### src/rtl/alu_seq_pkg.sv
// alu_seq_pkg: shared widths, ALU opcodes and sequencer states for alu_sequencer.
package alu_seq_pkg;
  localparam int DATA_W   = 8;
  localparam int OP_W     = 3;
  localparam int NUM_REGS = 4;
  localparam int REG_AW   = $clog2(NUM_REGS);
  localparam logic [OP_W-1:0] OP_ADD = 3'b000;
  localparam logic [OP_W-1:0] OP_SUB = 3'b001;
  localparam logic [OP_W-1:0] OP_AND = 3'b010;
  localparam logic [OP_W-1:0] OP_OR  = 3'b011;
  localparam logic [OP_W-1:0] OP_XOR = 3'b100;
  localparam logic [OP_W-1:0] OP_NOR = 3'b101;
  typedef enum logic [1:0] {IDLE, EXEC, RESP} state_e;
  function automatic logic op_illegal(input logic [OP_W-1:0] op);
    return op > OP_NOR;
  endfunction
endpackage

### src/rtl/alu_seq_regfile.sv
// alu_seq_regfile: NUM_REGS x DATA_W register file, async clear, one write port,
// three combinational read ports (operand A, operand B, debug).
module alu_seq_regfile
  import alu_seq_pkg::*;
(
  input  logic              clk,
  input  logic              rst_n,
  input  logic              we_i,
  input  logic [REG_AW-1:0] waddr_i,
  input  logic [DATA_W-1:0] wdata_i,
  input  logic [REG_AW-1:0] raddr_a_i,
  input  logic [REG_AW-1:0] raddr_b_i,
  input  logic [REG_AW-1:0] raddr_dbg_i,
  output logic [DATA_W-1:0] rdata_a_o,
  output logic [DATA_W-1:0] rdata_b_o,
  output logic [DATA_W-1:0] rdata_dbg_o
);
  logic [DATA_W-1:0] mem_q [NUM_REGS];
  always_ff @(posedge clk or negedge rst_n) begin
    if (!rst_n) mem_q <= '{default: '0};
    else if (we_i) mem_q[waddr_i] <= wdata_i;
  end
  assign rdata_a_o   = mem_q[raddr_a_i];
  assign rdata_b_o   = mem_q[raddr_b_i];
  assign rdata_dbg_o = mem_q[raddr_dbg_i];
endmodule

### src/rtl/alu_sequencer.sv
// alu_sequencer: serialises commands into an external combinational ALU,
// writes results back to a small register file and returns them on a response channel.
module alu_sequencer
  import alu_seq_pkg::*;
(
  input  logic              clk,
  input  logic              rst_n,
  input  logic              cmd_valid,
  output logic              cmd_ready,
  input  logic [OP_W-1:0]   cmd_op,
  input  logic [REG_AW-1:0] cmd_dst,
  input  logic [REG_AW-1:0] cmd_src_a,
  input  logic [REG_AW-1:0] cmd_src_b,
  input  logic              cmd_imm_en,
  input  logic [DATA_W-1:0] cmd_imm,
  output logic [DATA_W-1:0] alu_a,
  output logic [DATA_W-1:0] alu_b,
  output logic [OP_W-1:0]   alu_opcode,
  input  logic [DATA_W-1:0] alu_result,
  input  logic              alu_zero,
  output logic              rsp_valid,
  input  logic              rsp_ready,
  output logic [DATA_W-1:0] rsp_data,
  output logic              rsp_zero,
  output logic              rsp_err,
  input  logic [REG_AW-1:0] dbg_addr,
  output logic [DATA_W-1:0] dbg_data
);
  state_e            state_q, state_d;
  logic              cmd_ready_q, cmd_ready_d;
  logic [REG_AW-1:0] dst_q, dst_d;
  logic [DATA_W-1:0] alu_a_q, alu_a_d, alu_b_q, alu_b_d;
  logic [OP_W-1:0]   alu_op_q, alu_op_d;
  logic              rsp_valid_q, rsp_valid_d, rsp_zero_q, rsp_zero_d, rsp_err_q, rsp_err_d;
  logic [DATA_W-1:0] rsp_data_q, rsp_data_d;
  logic [DATA_W-1:0] rd_a, rd_b;
  logic              accept, illegal, we;

  assign accept  = cmd_valid && cmd_ready_q;
  assign illegal = op_illegal(alu_op_q);
  assign we      = (state_q == EXEC) && !illegal;

  alu_seq_regfile u_regfile (
    .clk         (clk),
    .rst_n       (rst_n),
    .we_i        (we),
    .waddr_i     (dst_q),
    .wdata_i     (alu_result),
    .raddr_a_i   (cmd_src_a),
    .raddr_b_i   (cmd_src_b),
    .raddr_dbg_i (dbg_addr),
    .rdata_a_o   (rd_a),
    .rdata_b_o   (rd_b),
    .rdata_dbg_o (dbg_data)
  );

  always_comb begin
    state_d     = state_q;
    cmd_ready_d = cmd_ready_q;
    dst_d       = dst_q;
    alu_a_d     = alu_a_q;
    alu_b_d     = alu_b_q;
    alu_op_d    = alu_op_q;
    rsp_valid_d = rsp_valid_q;
    rsp_data_d  = rsp_data_q;
    rsp_zero_d  = rsp_zero_q;
    rsp_err_d   = rsp_err_q;
    case (state_q)
      IDLE: begin
        cmd_ready_d = !accept;
        if (accept) begin
          dst_d    = cmd_dst;
          alu_a_d  = rd_a;
          alu_b_d  = cmd_imm_en ? cmd_imm : rd_b;
          alu_op_d = cmd_op;
          state_d  = EXEC;
        end
      end
      EXEC: begin
        // illegal opcodes report a zero result with the zero flag set
        rsp_valid_d = 1'b1;
        rsp_data_d  = illegal ? '0 : alu_result;
        rsp_zero_d  = illegal | alu_zero;
        rsp_err_d   = illegal;
        state_d     = RESP;
      end
      RESP: begin
        if (rsp_ready) begin
          rsp_valid_d = 1'b0;
          cmd_ready_d = 1'b1;
          state_d     = IDLE;
        end
      end
      default: state_d = IDLE;
    endcase
  end

  always_ff @(posedge clk or negedge rst_n) begin
    if (!rst_n) begin
      state_q     <= IDLE;
      cmd_ready_q <= 1'b0;
      dst_q       <= '0;
      alu_a_q     <= '0;
      alu_b_q     <= '0;
      alu_op_q    <= '0;
      rsp_valid_q <= 1'b0;
      rsp_data_q  <= '0;
      rsp_zero_q  <= 1'b0;
      rsp_err_q   <= 1'b0;
    end else begin
      state_q     <= state_d;
      cmd_ready_q <= cmd_ready_d;
      dst_q       <= dst_d;
      alu_a_q     <= alu_a_d;
      alu_b_q     <= alu_b_d;
      alu_op_q    <= alu_op_d;
      rsp_valid_q <= rsp_valid_d;
      rsp_data_q  <= rsp_data_d;
      rsp_zero_q  <= rsp_zero_d;
      rsp_err_q   <= rsp_err_d;
    end
  end

  assign cmd_ready  = cmd_ready_q;
  assign alu_a      = alu_a_q;
  assign alu_b      = alu_b_q;
  assign alu_opcode = alu_op_q;
  assign rsp_valid  = rsp_valid_q;
  assign rsp_data   = rsp_data_q;
  assign rsp_zero   = rsp_zero_q;
  assign rsp_err    = rsp_err_q;
endmodule

### config.mk
export PLATFORM = asap7
export DESIGN_NAME = alu_sequencer
export DESIGN_NICKNAME = d
export VERILOG_FILES = /design/src/rtl/alu_seq_pkg.sv /design/src/rtl/alu_seq_regfile.sv /design/src/rtl/alu_sequencer.sv
export SDC_FILE = /design/constraint.sdc
export NUM_CORES = 1
export LEC_CHECK = 0
export BUFFER_PORTS_ARGS = -buffer_cell BUFx2_ASAP7_75t_R
export CORE_AREA = 1.2 1.2 11.8 14.6
export CORNER = TC
export CTS_CLUSTER_SIZE = 40
export DETAILED_ROUTE_END_ITERATION = 16
export DIE_AREA = 0 0 13 15.8
export HOLD_SLACK_MARGIN = 3.0
export SYNTH_ARGS = -nofsm -noshare
export SYNTH_HDL_FRONTEND = slang
export SYNTH_SLANG_ARGS = --single-unit
### constraint.sdc
# times in ps, capacitances in fF
create_clock -name clk -period 700 [get_ports clk]
set_input_delay 105 -clock clk [delete_from_list [all_inputs] [get_ports clk]]
set_output_delay 105 -clock clk [all_outputs]
set_load 3 [all_outputs]
==> impl_metrics.py, run 1 <==
metrics = {
    "outcome": {
        "status": "finished clean",
    },
    "critical_path": {
        "end_kind": "flip-flop",
        "r2r_setup_slack_ps": 277,
        "critPathMaxStageDelay_ps": 123,
        "path_cells": "INVx2 > OR4x1 > INVx1 > AND2x2 > AO21x1",
        "startpoint_type": "flip-flop",
        "r2r-start": "state_q[0]",
        "crit_path_end": "alu_opcode[0]",
        "cp.arrival_ps": 470,
        "crit_slowest_cell": "INVx1",
        "r2r_cells": 5,
        "cpLargestDelayFamily": "simple AND/OR/NAND/NOR gates",
        "worstPathRequired_ps": 747,
        "timing.rr.end": "alu_opcode[0]",
        "startpoint": "state_q[0]",
        "worst-path-stages": 5,
        "timing.setup.critical_path_class": "flip-flop to flip-flop",
        "worst-path-max-fanout": 31,
        "cp_num_buf_inv": 2,
    },
    "place": {
        "numPortBuffers": 71,
        "dp_hpwl_um": 837,
        "dp_worst_setup_slack_ps": 248,
        "place_congestion": 0.616,
    },
    "sta": {
        "drv_slew": 0,
        "whs_ps": 57.0,
        "setup_slack_ps": 277,
        "finClkSkew_ps": 4.10,
        "final_hold_viol_count": 0,
        "min_period_ps": 423,
        "period_share": 0.604,
        "tightest_slew_ps": 216,
        "max_freq_mhz": 2360,
        "tns_ps": 0,
        "finalSetupViolCount": 0,
        "rsz0062_at_grt": "no",
        "relSlewSlack": 0.326,
    },
    "synthesis": {
        "yosys.area.top_type": "DFFASRHQNx1",
        "ys_top_cells_by_area": "DFFASRHQNx1 47%, NAND2x1 13%, OA211x2 10%",
        "ys_types": 19,
        "synth_cells": 401,
        "syn_area_um2": 54.5,
        "netlist.area_leader.share": 0.466,
        "synthFlopType": "DFFASRHQNx1",
        "avgSynthCellArea_um2": 0.136,
        "yosysWarnings": 1,
        "yosysMostFrequentCell": "NAND2x1",
        "yosys-top-cells-count": "82 x NAND2x1, 67 x DFFASRHQNx1, 64 x INVx1",
        "ys_seq_elements": 67,
        "yosysSeqAreaShare": 0.466,
        "async_flop_share": 1.00,
    },
    "finish": {
        "num-nets-final": 558,
        "fillCellCount": 758,
        "area_growth_pct": 19.3,
        "antenna_cells": 0,
        "layout-drive-gt1-share": 0.363,
    },
    "pwr": {
        "ir_worst_vdd_mv": 2.38,
        "leakagePower_uw": 0.0394,
        "power.density_mw_per_mm2": 9400,
    },
    "run": {
        "timing.max_cap.violations": 0,
    },
    "clock_network": {
        "postCtsSetupBuffers": 0,
        "cts_resized": 0,
        "cts_tree": "built",
        "clk_pin_slew_worst_paths_ps": 23,
        "cts_inserted_buffers": 9,
        "clock_path_buffers": 2,
        "clk_latency_ps": 62,
        "cts.sink_count": 67,
        "htreeDepth": 3,
        "clockRootBuffer": "BUFx4",
        "cts_hold_buf": 0,
    },
    "detailed_routing": {
        "drtIter0Drc": 87,
        "wl_mm": 1.11,
        "antenna_left": 0,
        "drc": 0,
        "wl_per_cell_um": 1.77,
        "first_pass_iters": 4,
        "vias_per_cell": 6.32,
        "num_vias": 3960,
    },
    "grt": {
        "gr-total-overflow": 0,
        "grt_start_max_net_pins": 68,
        "grt.total_usage": 0.0665,
        "grt_pass1_wl_mm": 1.77,
        "grt_pass1_vias": 3623,
    },
    "floorplanning": {
        "placementRows": 49,
        "die_area_um2": 205,
        "io_pins": 72,
        "die_h_um": 15.8,
        "start_util": 0.391,
        "core-area_um2": 139,
        "die_w_um": 13,
    },
    "hold_path": {
        "min_path_type": "flip-flop to flip-flop",
    },
}
## metrics by stage
stage | std cells | area [µm²] | utilization | power [µW]
floorplan | 467 | 57.4 | - | 482
global placement | 612 | 63.4 | 0.455 | 537
detailed placement | 612 | 63.4 | 0.455 | 540
CTS | 627 | 65.0 | 0.466 | 615
global route | 627 | 65.0 | 0.466 | 637
finish | 627 | 65.0 | 0.466 | 611
## cells in the final DEF, fill, tap and decap left out, types with 3 or more instances in the layout
cell	count
BUFx4	9
OR5x1	4
OR4x1	9
AO22x1	8
AND2x2	5
DFFASRHQNx1	67
AO21x1	14
BUFx2	71
OA211x2	48
NAND2x1	82
TIEHIx1	67
OR3x1	17
OA21x2	50
INVx3	3
INVx1	64
## layer usage
metal,vias to the layer above,track usage,routed length [µm]
M6,0,0,0
M2,2206,0.157,466
M7,-,0,0
M5,0,0.0262,54
M1,1522,-,-
M4,49,0.0182,74
M3,183,0.126,514
## logic make-up after synthesis
logic type | after synthesis | share of synthesized area
buffers and inverters | 91 | 0.0915
AO/OA/AOI/OAI | 123 | 0.246
flip-flops | 67 | 0.466
other | 1 | 0.000803
AND/OR/NAND/NOR | 119 | 0.196
## flip-flops by register name, indices dropped and copies added, names as in the netlist
register,flops
u_regfile.mem_q,32
alu_a,8
alu_b,8
rsp_data,8
alu_opcode,3
dst_q,2
state_q,2
cmd_ready,1
rsp_err,1
rsp_valid,1
rsp_zero,1
## how the worst min path moves through the flow
stage	start	to	depth (start not counted)
after global placement	rsp_zero	rsp_zero	1
after CTS	rsp_zero	rsp_zero	1
after global routing	alu_zero	rsp_zero	3
final	rsp_zero	rsp_zero	1
after detailed placement	rsp_zero	rsp_zero	1
after floorplan	rsp_zero	rsp_zero	1
## where the power goes
group          switching, µW  total (µW)  leakage [µW]  internal, µW
registers               51.9         251        0.0121           199
clock network           40.4        75.4       0.00188          34.9
logic                    138         285        0.0254           146
## layout make-up
class	instances	area [µm²]	share of cell area
Inverter	66	2.92	0.0449
Clock inverter	4	0.306	0.00471
Tap cell	98	2.86	0.0440
Tie cell	67	2.93	0.0451
Multi-Input combinational cell	242	24.0	0.370
Timing Repair Buffer	72	5.26	0.0810
Sequential cell	67	25.4	0.391
Clock buffer	11	1.27	0.0195
(Power assumes the default switching activity.)
==> run 2, diff against run 1 <==
ABC_AREA = 1   (was default)
CORE_AREA = 1.2 1.2 12.6 15.7   (was 1.2 1.2 11.8 14.6)
DIE_AREA = 0 0 13.8 16.9   (was 0 0 13 15.8)
clock period = 375 ps   (was 700 ps; I/O delays follow)
==> run 2 against run 1 <==
  * Sequential share of layout area shrank 4.7 points
  * Critical path type is now flip-flop to output port
  * Register-to-register slack lost 170 ps
  * Worst hold slack lost 45 ps
  * Cell count grew 16%
==> impl_metrics.py, run 2 <==
metrics = {
    "hold_path": {
        "min_path_type": "input port to flip-flop",
        "min_to": "rsp_data[4]",
        "min-delay-start": "alu_result[4]",
        "min_path_cells": 2,
    },
    "sta": {
        "period_share": 0.781,
        "min_period_ps": 293,
        "relSlewSlack": 0.448,
        "setup_slack_ps": 82.3,
        "finalSetupViolCount": 0,
        "rsz0062_at_grt": "no",
        "drv_slew": 0,
        "final_hold_viol_count": 0,
        "tns_ps": 0,
        "tightest_slew_ps": 177,
        "max_freq_mhz": 3420,
        "whs_ps": 11.9,
        "finClkSkew_ps": 3.44,
    },
    "finish": {
        "fillCellCount": 870,
        "most-common-layout-cells": "81 x INVx1, 75 x BUFx2, 69 x AO21x1, 67 x DFFASRHQNx1, 67 x TIEHIx1",
        "final_common_cell": "INVx1",
        "num-nets-final": 648,
        "largest_reg_flops": 32,
        "final_util": 0.455,
        "layout-drive-gt1-share": 0.292,
        "area_growth_pct": 16.0,
        "top_register": "u_regfile.mem_q",
        "antenna_cells": 0,
    },
    "detailed_routing": {
        "first_pass_iters": 3,
        "antenna_left": 0,
        "drc": 0,
        "num_vias": 4440,
        "dr_wl_m3_um": 704,
        "drtIter0Drc": 84,
        "wl_per_cell_um": 1.93,
        "wl_m4_um": 96,
        "wl_mm": 1.40,
        "wl_m2_um": 536,
        "vias_per_cell": 6.12,
    },
    "clock_network": {
        "cts_hold_buf": 0,
        "clock_path_buffers": 2,
        "cts.sink_count": 67,
        "htreeDepth": 3,
        "clockRootBuffer": "BUFx4",
        "cts_tree": "built",
        "cts_inserted_buffers": 9,
        "postCtsSetupBuffers": 0,
        "clk_pin_slew_worst_paths_ps": 21,
        "cts_resized": 0,
        "clk_latency_ps": 63,
    },
    "outcome": {
        "status": "finished clean",
    },
    "synthesis": {
        "yosys.area.top_type": "DFFASRHQNx1",
        "synth_comb_area_leader": "compound AO/OA/AOI/OAI gates",
        "synthFlopType": "DFFASRHQNx1",
        "yosys-top-cells-count": "81 x INVx1, 69 x AO21x1, 67 x DFFASRHQNx1",
        "yosysMostFrequentCell": "INVx1",
        "synth_xor_area_frac": 0,
        "yosysWarnings": 1,
        "yosysSeqAreaShare": 0.399,
        "ys_types": 25,
        "syn_area_um2": 63.7,
        "ys_top_cells_by_area": "DFFASRHQNx1 40%, AO21x1 9.5%, AOI21x1 7.5%",
        "async_flop_share": 1.00,
        "ys_seq_elements": 67,
        "synth_compound_area_frac": 0.259,
        "synth-simple-area-share": 0.233,
        "synth_adder_area_share": 0,
        "avgSynthCellArea_um2": 0.130,
        "netlist.area_leader.share": 0.399,
        "synth_cells": 488,
    },
    "place": {
        "place_congestion": 0.611,
        "numPortBuffers": 71,
        "dp_hpwl_mm": 1.08,
        "dp_worst_setup_slack_ps": 101,
    },
    "floorplanning": {
        "die_area_um2": 233,
        "start_util": 0.392,
        "die_h_um": 16.9,
        "placementRows": 53,
        "core-area_um2": 162,
        "die_w_um": 13.8,
        "io_pins": 72,
    },
    "critical_path": {
        "timing.rr.end": "u_regfile.mem_q[8]",
        "critPathMostFrequentCell": "AO21x1",
        "end_kind": "output port",
        "worstPathRequired_ps": 319,
        "crit_slowest_cell": "DFFASRHQNx1",
        "timing.setup.critical_path_class": "flip-flop to output port",
        "path_cells": "AO21x1 > AO21x1 > NAND2x1 > BUFx2",
        "cpLargestDelayFamily": "flip-flops",
        "cp.arrival_ps": 236,
        "r2r-start": "state_q[0]",
        "cp_num_buf_inv": 1,
        "startpoint": "u_regfile.mem_q[24]",
        "startpoint_type": "flip-flop",
        "critPathMaxStageDelay_ps": 83,
        "r2r_setup_slack_ps": 105,
        "worst-path-max-fanout": 4,
        "r2r_cells": 6,
    },
    "pwr": {
        "leakagePower_uw": 0.0468,
        "intPower_uw": 705,
        "p_seq_frac": 0.373,
        "power_uw": 1240,
        "switchingPower_uw": 538,
        "power.density_mw_per_mm2": 16800,
        "switching_share": 0.433,
        "ir_worst_vdd_mv": 2.78,
        "p_clk_frac": 0.117,
        "combPwrFrac": 0.510,
    },
    "grt": {
        "grt.total_usage": 0.0750,
        "grt_start_max_net_pins": 47,
        "gr-total-overflow": 0,
        "grt_pass1_wl_mm": 2.19,
        "grt_pass1_vias": 4111,
    },
    "run": {
        "timing.max_cap.violations": 0,
    },
}
## run 2: cell count changes after synthesis, sizes merged, moves of 9 or more
cell / change
OR4: -9
AOI21: +40
INV: +21
NAND2: -37
AND3: +37
OR3: -16
OA21: -17
NOR2: +45
AO21: +55
OA211: -48
## run 2: how the worst max path moves through the flow
| stage | end | slack (ps) | cells past startpoint |
|---|---|---|---|
| after floorplan | dbg_data[1] | 139 | 6 |
| after global placement | dbg_data[5] | 105 | 6 |
| after detailed placement | dbg_data[7] | 101 | 6 |
| after CTS | dbg_data[2] | 80 | 4 |
| after global routing | dbg_data[0] | 74 | 4 |
| final | dbg_data[0] | 82 | 4 |
## run 2: routing by layer
layer,up-vias,global-route usage,share of wire
M7,-,0,0
M6,0,0,0
M5,0,0.0286,0.044
M4,50,0.0188,0.069
M3,233,0.155,0.50
M2,2408,0.163,0.38
M1,1749,-,-
## run 2: layout make-up
class	instances	area, µm²	area share
clock buffer	14	1.52	0.0205
sequential	67	25.4	0.344
timing repair buffer	75	5.57	0.0754
clock inverter	1	0.0875	0.00118
inverter	87	3.97	0.0537
tap	106	3.09	0.0418
multi-input combinational	308	31.3	0.424
tie	67	2.93	0.0397
## run 2: stage by stage
step	instances	area, µm²
finish	725	73.9
global route	725	73.9
CTS	724	73.8
detailed placement	709	72.2
global placement	709	72.2
floorplan	554	66.6
## run 2: kinds of logic after synthesis
family                 count (synthesis)
other                                  1
and+or+nand+nor                      147
DFF                                   67
AOI/OAI and AO/OA                    161
buffers and inverters                112
## run 2: power by group through the flow
stage / logic (µW) / registers [µW] / clock network, µW
floorplan: 556 / 442 / 0
global placement: 633 / 470 / 0
detailed placement: 638 / 471 / 0
CTS: 640 / 464 / 147
global route: 670 / 472 / 154
finish: 635 / 464 / 145
==> run 3, diff against run 2 <==
clock period = 240 ps   (was 375 ps; I/O delays follow)
==> run 3 against run 2 <==
  * Worst hold slack worse by 20 ps
  * Total power up 64%
  * Sequential power up 49%
  * The flow now finishes with violations (hold timing, setup timing)
  * Global-route usage up 0.13 points
==> impl_metrics.py, run 3 (same netlist as run 2, synthesis figures left out) <==
metrics = {
    "clock_network": {
        "clock_path_buffers": 2,
        "clk_pin_slew_worst_paths_ps": 23,
        "cts_inserted_buffers": 9,
        "clockRootBuffer": "BUFx4",
        "htreeDepth": 3,
        "cts_tree": "built",
        "clk_latency_ps": 64,
        "cts.sink_count": 67,
    },
    "outcome": {
        "failed_checks": "hold timing, setup timing",
        "status": "finished, violations left",
    },
    "sta": {
        "period_share": 1.09,
        "final_hold_viol_count": 3,
        "tns_ps": -99.3,
        "finalSetupViolCount": 8,
        "min_period_ps": 261,
        "finClkSkew_ps": 4.33,
        "max_freq_mhz": 3840,
        "relSlewSlack": 0.334,
        "rsz0062_at_grt": "yes",
        "drv_slew": 0,
        "whs_ps": -8.19,
        "tightest_slew_ps": 213,
        "setup_slack_ps": -20.6,
    },
    "place": {
        "numPortBuffers": 71,
        "dp.cells": 724,
        "dp_hpwl_mm": 1.07,
        "dp_worst_setup_slack_ps": 17.2,
        "place_congestion": 0.578,
    },
    "finish": {
        "layout-drive-gt1-share": 0.344,
        "area_growth_pct": 22.9,
        "stdcell_count": 774,
        "multiInputGateArea_um2": 31.3,
        "regArea_um2": 25.4,
        "most-common-layout-cells": "84 x BUFx2, 81 x INVx1, 69 x AO21x1, 67 x DFFASRHQNx1, 67 x TIEHIx1",
        "top_register": "u_regfile.mem_q",
        "largest_reg_flops": 32,
        "fillCellCount": 857,
        "antenna_cells": 0,
        "final_common_cell": "BUFx2",
        "num-nets-final": 697,
    },
    "critical_path": {
        "path_cells": "AO21x1 > AO21x1 > NAND2x1 > BUFx3",
        "r2r_cells": 5,
        "timing.setup.critical_path_class": "flip-flop to output port",
        "r2r_setup_slack_ps": 4,
        "critPathMaxStageDelay_ps": 69,
        "end_kind": "output port",
        "cp.arrival_ps": 225,
        "cp_num_buf_inv": 1,
        "cpLargestDelayFamily": "flip-flops",
        "crit_slowest_cell": "DFFASRHQNx1",
        "startpoint_type": "flip-flop",
        "worst-path-max-fanout": 2,
        "worstPathRequired_ps": 204,
        "critPathMostFrequentCell": "AO21x1",
        "worst-path-stages": 4,
    },
    "floorplanning": {
        "io_pins": 72,
        "die_h_um": 16.9,
        "die_area_um2": 233,
        "die_w_um": 13.8,
        "placementRows": 53,
        "start_util": 0.392,
        "core-area_um2": 162,
    },
    "detailed_routing": {
        "first_pass_iters": 4,
        "wl_mm": 1.40,
        "wl_per_cell_um": 1.81,
        "antenna_left": 0,
        "num_vias": 4637,
        "vias_per_cell": 5.99,
        "drtIter0Drc": 104,
        "drc": 0,
    },
    "grt": {
        "gr-total-overflow": 0,
        "grt_start_max_net_pins": 68,
        "grt_pass1_wl_mm": 2.28,
        "grt_pass1_vias": 4451,
        "grt.total_usage": 0.0763,
    },
    "hold_path": {
        "min_path_type": "input port to async pin",
    },
    "pwr": {
        "leakagePower_uw": 0.0527,
        "combPwrFrac": 0.547,
        "switchingPower_uw": 862,
        "power.density_mw_per_mm2": 26100,
        "p_clk_frac": 0.115,
        "ir_worst_vdd_mv": 5.23,
        "intPower_uw": 1180,
        "switching_share": 0.422,
        "p_seq_frac": 0.338,
    },
    "run": {
        "timing.max_cap.violations": 0,
    },
}
## run 3: changes by cell type in the layout (fill, tap and decap cells not counted), sizes merged
cell / previous run / this run
BUF: 89 / 136
INV: 88 / 90
## run 3: worst paths after layout
kind | end | startpoint
min reg2reg | alu_opcode[0] | alu_opcode[0]
max | dbg_data[3] | u_regfile.mem_q[3]
max reg2reg | u_regfile.mem_q[28] | state_q[1]
min in group clk | alu_b[2] | cmd_imm[2]
min | alu_b[4] | rst_n
max in group asynchronous | u_regfile.mem_q[9] | rst_n
## run 3: what timing repair did
item                                    in CTS  in global routing
endpoints found under the setup margin       8                 17
hold buffers                                15                  5
resized for setup                            8                  0
setup buffers                               13                  2
pin swaps                                   16                  2
endpoints found under the hold margin       42                  5
## run 3: layer usage
layer | up-vias | GRT usage | routed length, µm
M1 | 1847 | - | -
M2 | 2541 | 0.165 | 524
M3 | 205 | 0.163 | 727
M4 | 44 | 0.0196 | 101
M5 | 0 | 0.0226 | 45
M6 | 0 | 0 | 0
M7 | - | 0 | 0
## run 3: power groups by stage
| stage | logic [µW] | registers, µW | clock network, µW |
|---|---|---|---|
| floorplan | 869 | 690 | 0 |
| global placement | 1040 | 714 | 0 |
| detailed placement | 1050 | 716 | 0 |
| CTS | 1120 | 691 | 237 |
| global route | 1180 | 701 | 248 |
| finish | 1120 | 691 | 234 |
## run 3: layout make-up
| class | count | share of cell area |
|---|---|---|
| multi-input cells | 308 | 0.400 |
| flip-flops and latches | 67 | 0.325 |
| repair buffers | 124 | 0.127 |
| inverters | 87 | 0.0507 |
| well taps | 106 | 0.0395 |
| tie cells | 67 | 0.0374 |
| clock buffers | 12 | 0.0179 |
| clock inverters | 3 | 0.00317 |
## run 3: stage by stage
step                       util  power [µW]  instance area, µm²
final                     0.482        2040                78.3
after global routing      0.482        2130                78.3
after CTS                 0.479        2050                77.7
after detailed placement  0.454        1760                73.7
after global placement    0.454        1750                73.7
after floorplan               -        1560                66.6
## run 3: worst register-to-register path, stage delays in order (launching register included)
cell	delay, ps
DFFASRHQNx1	80
NAND2x2	28
NOR2x2	17
BUFx6f	29
AND3x1	53
NOR2x2	12
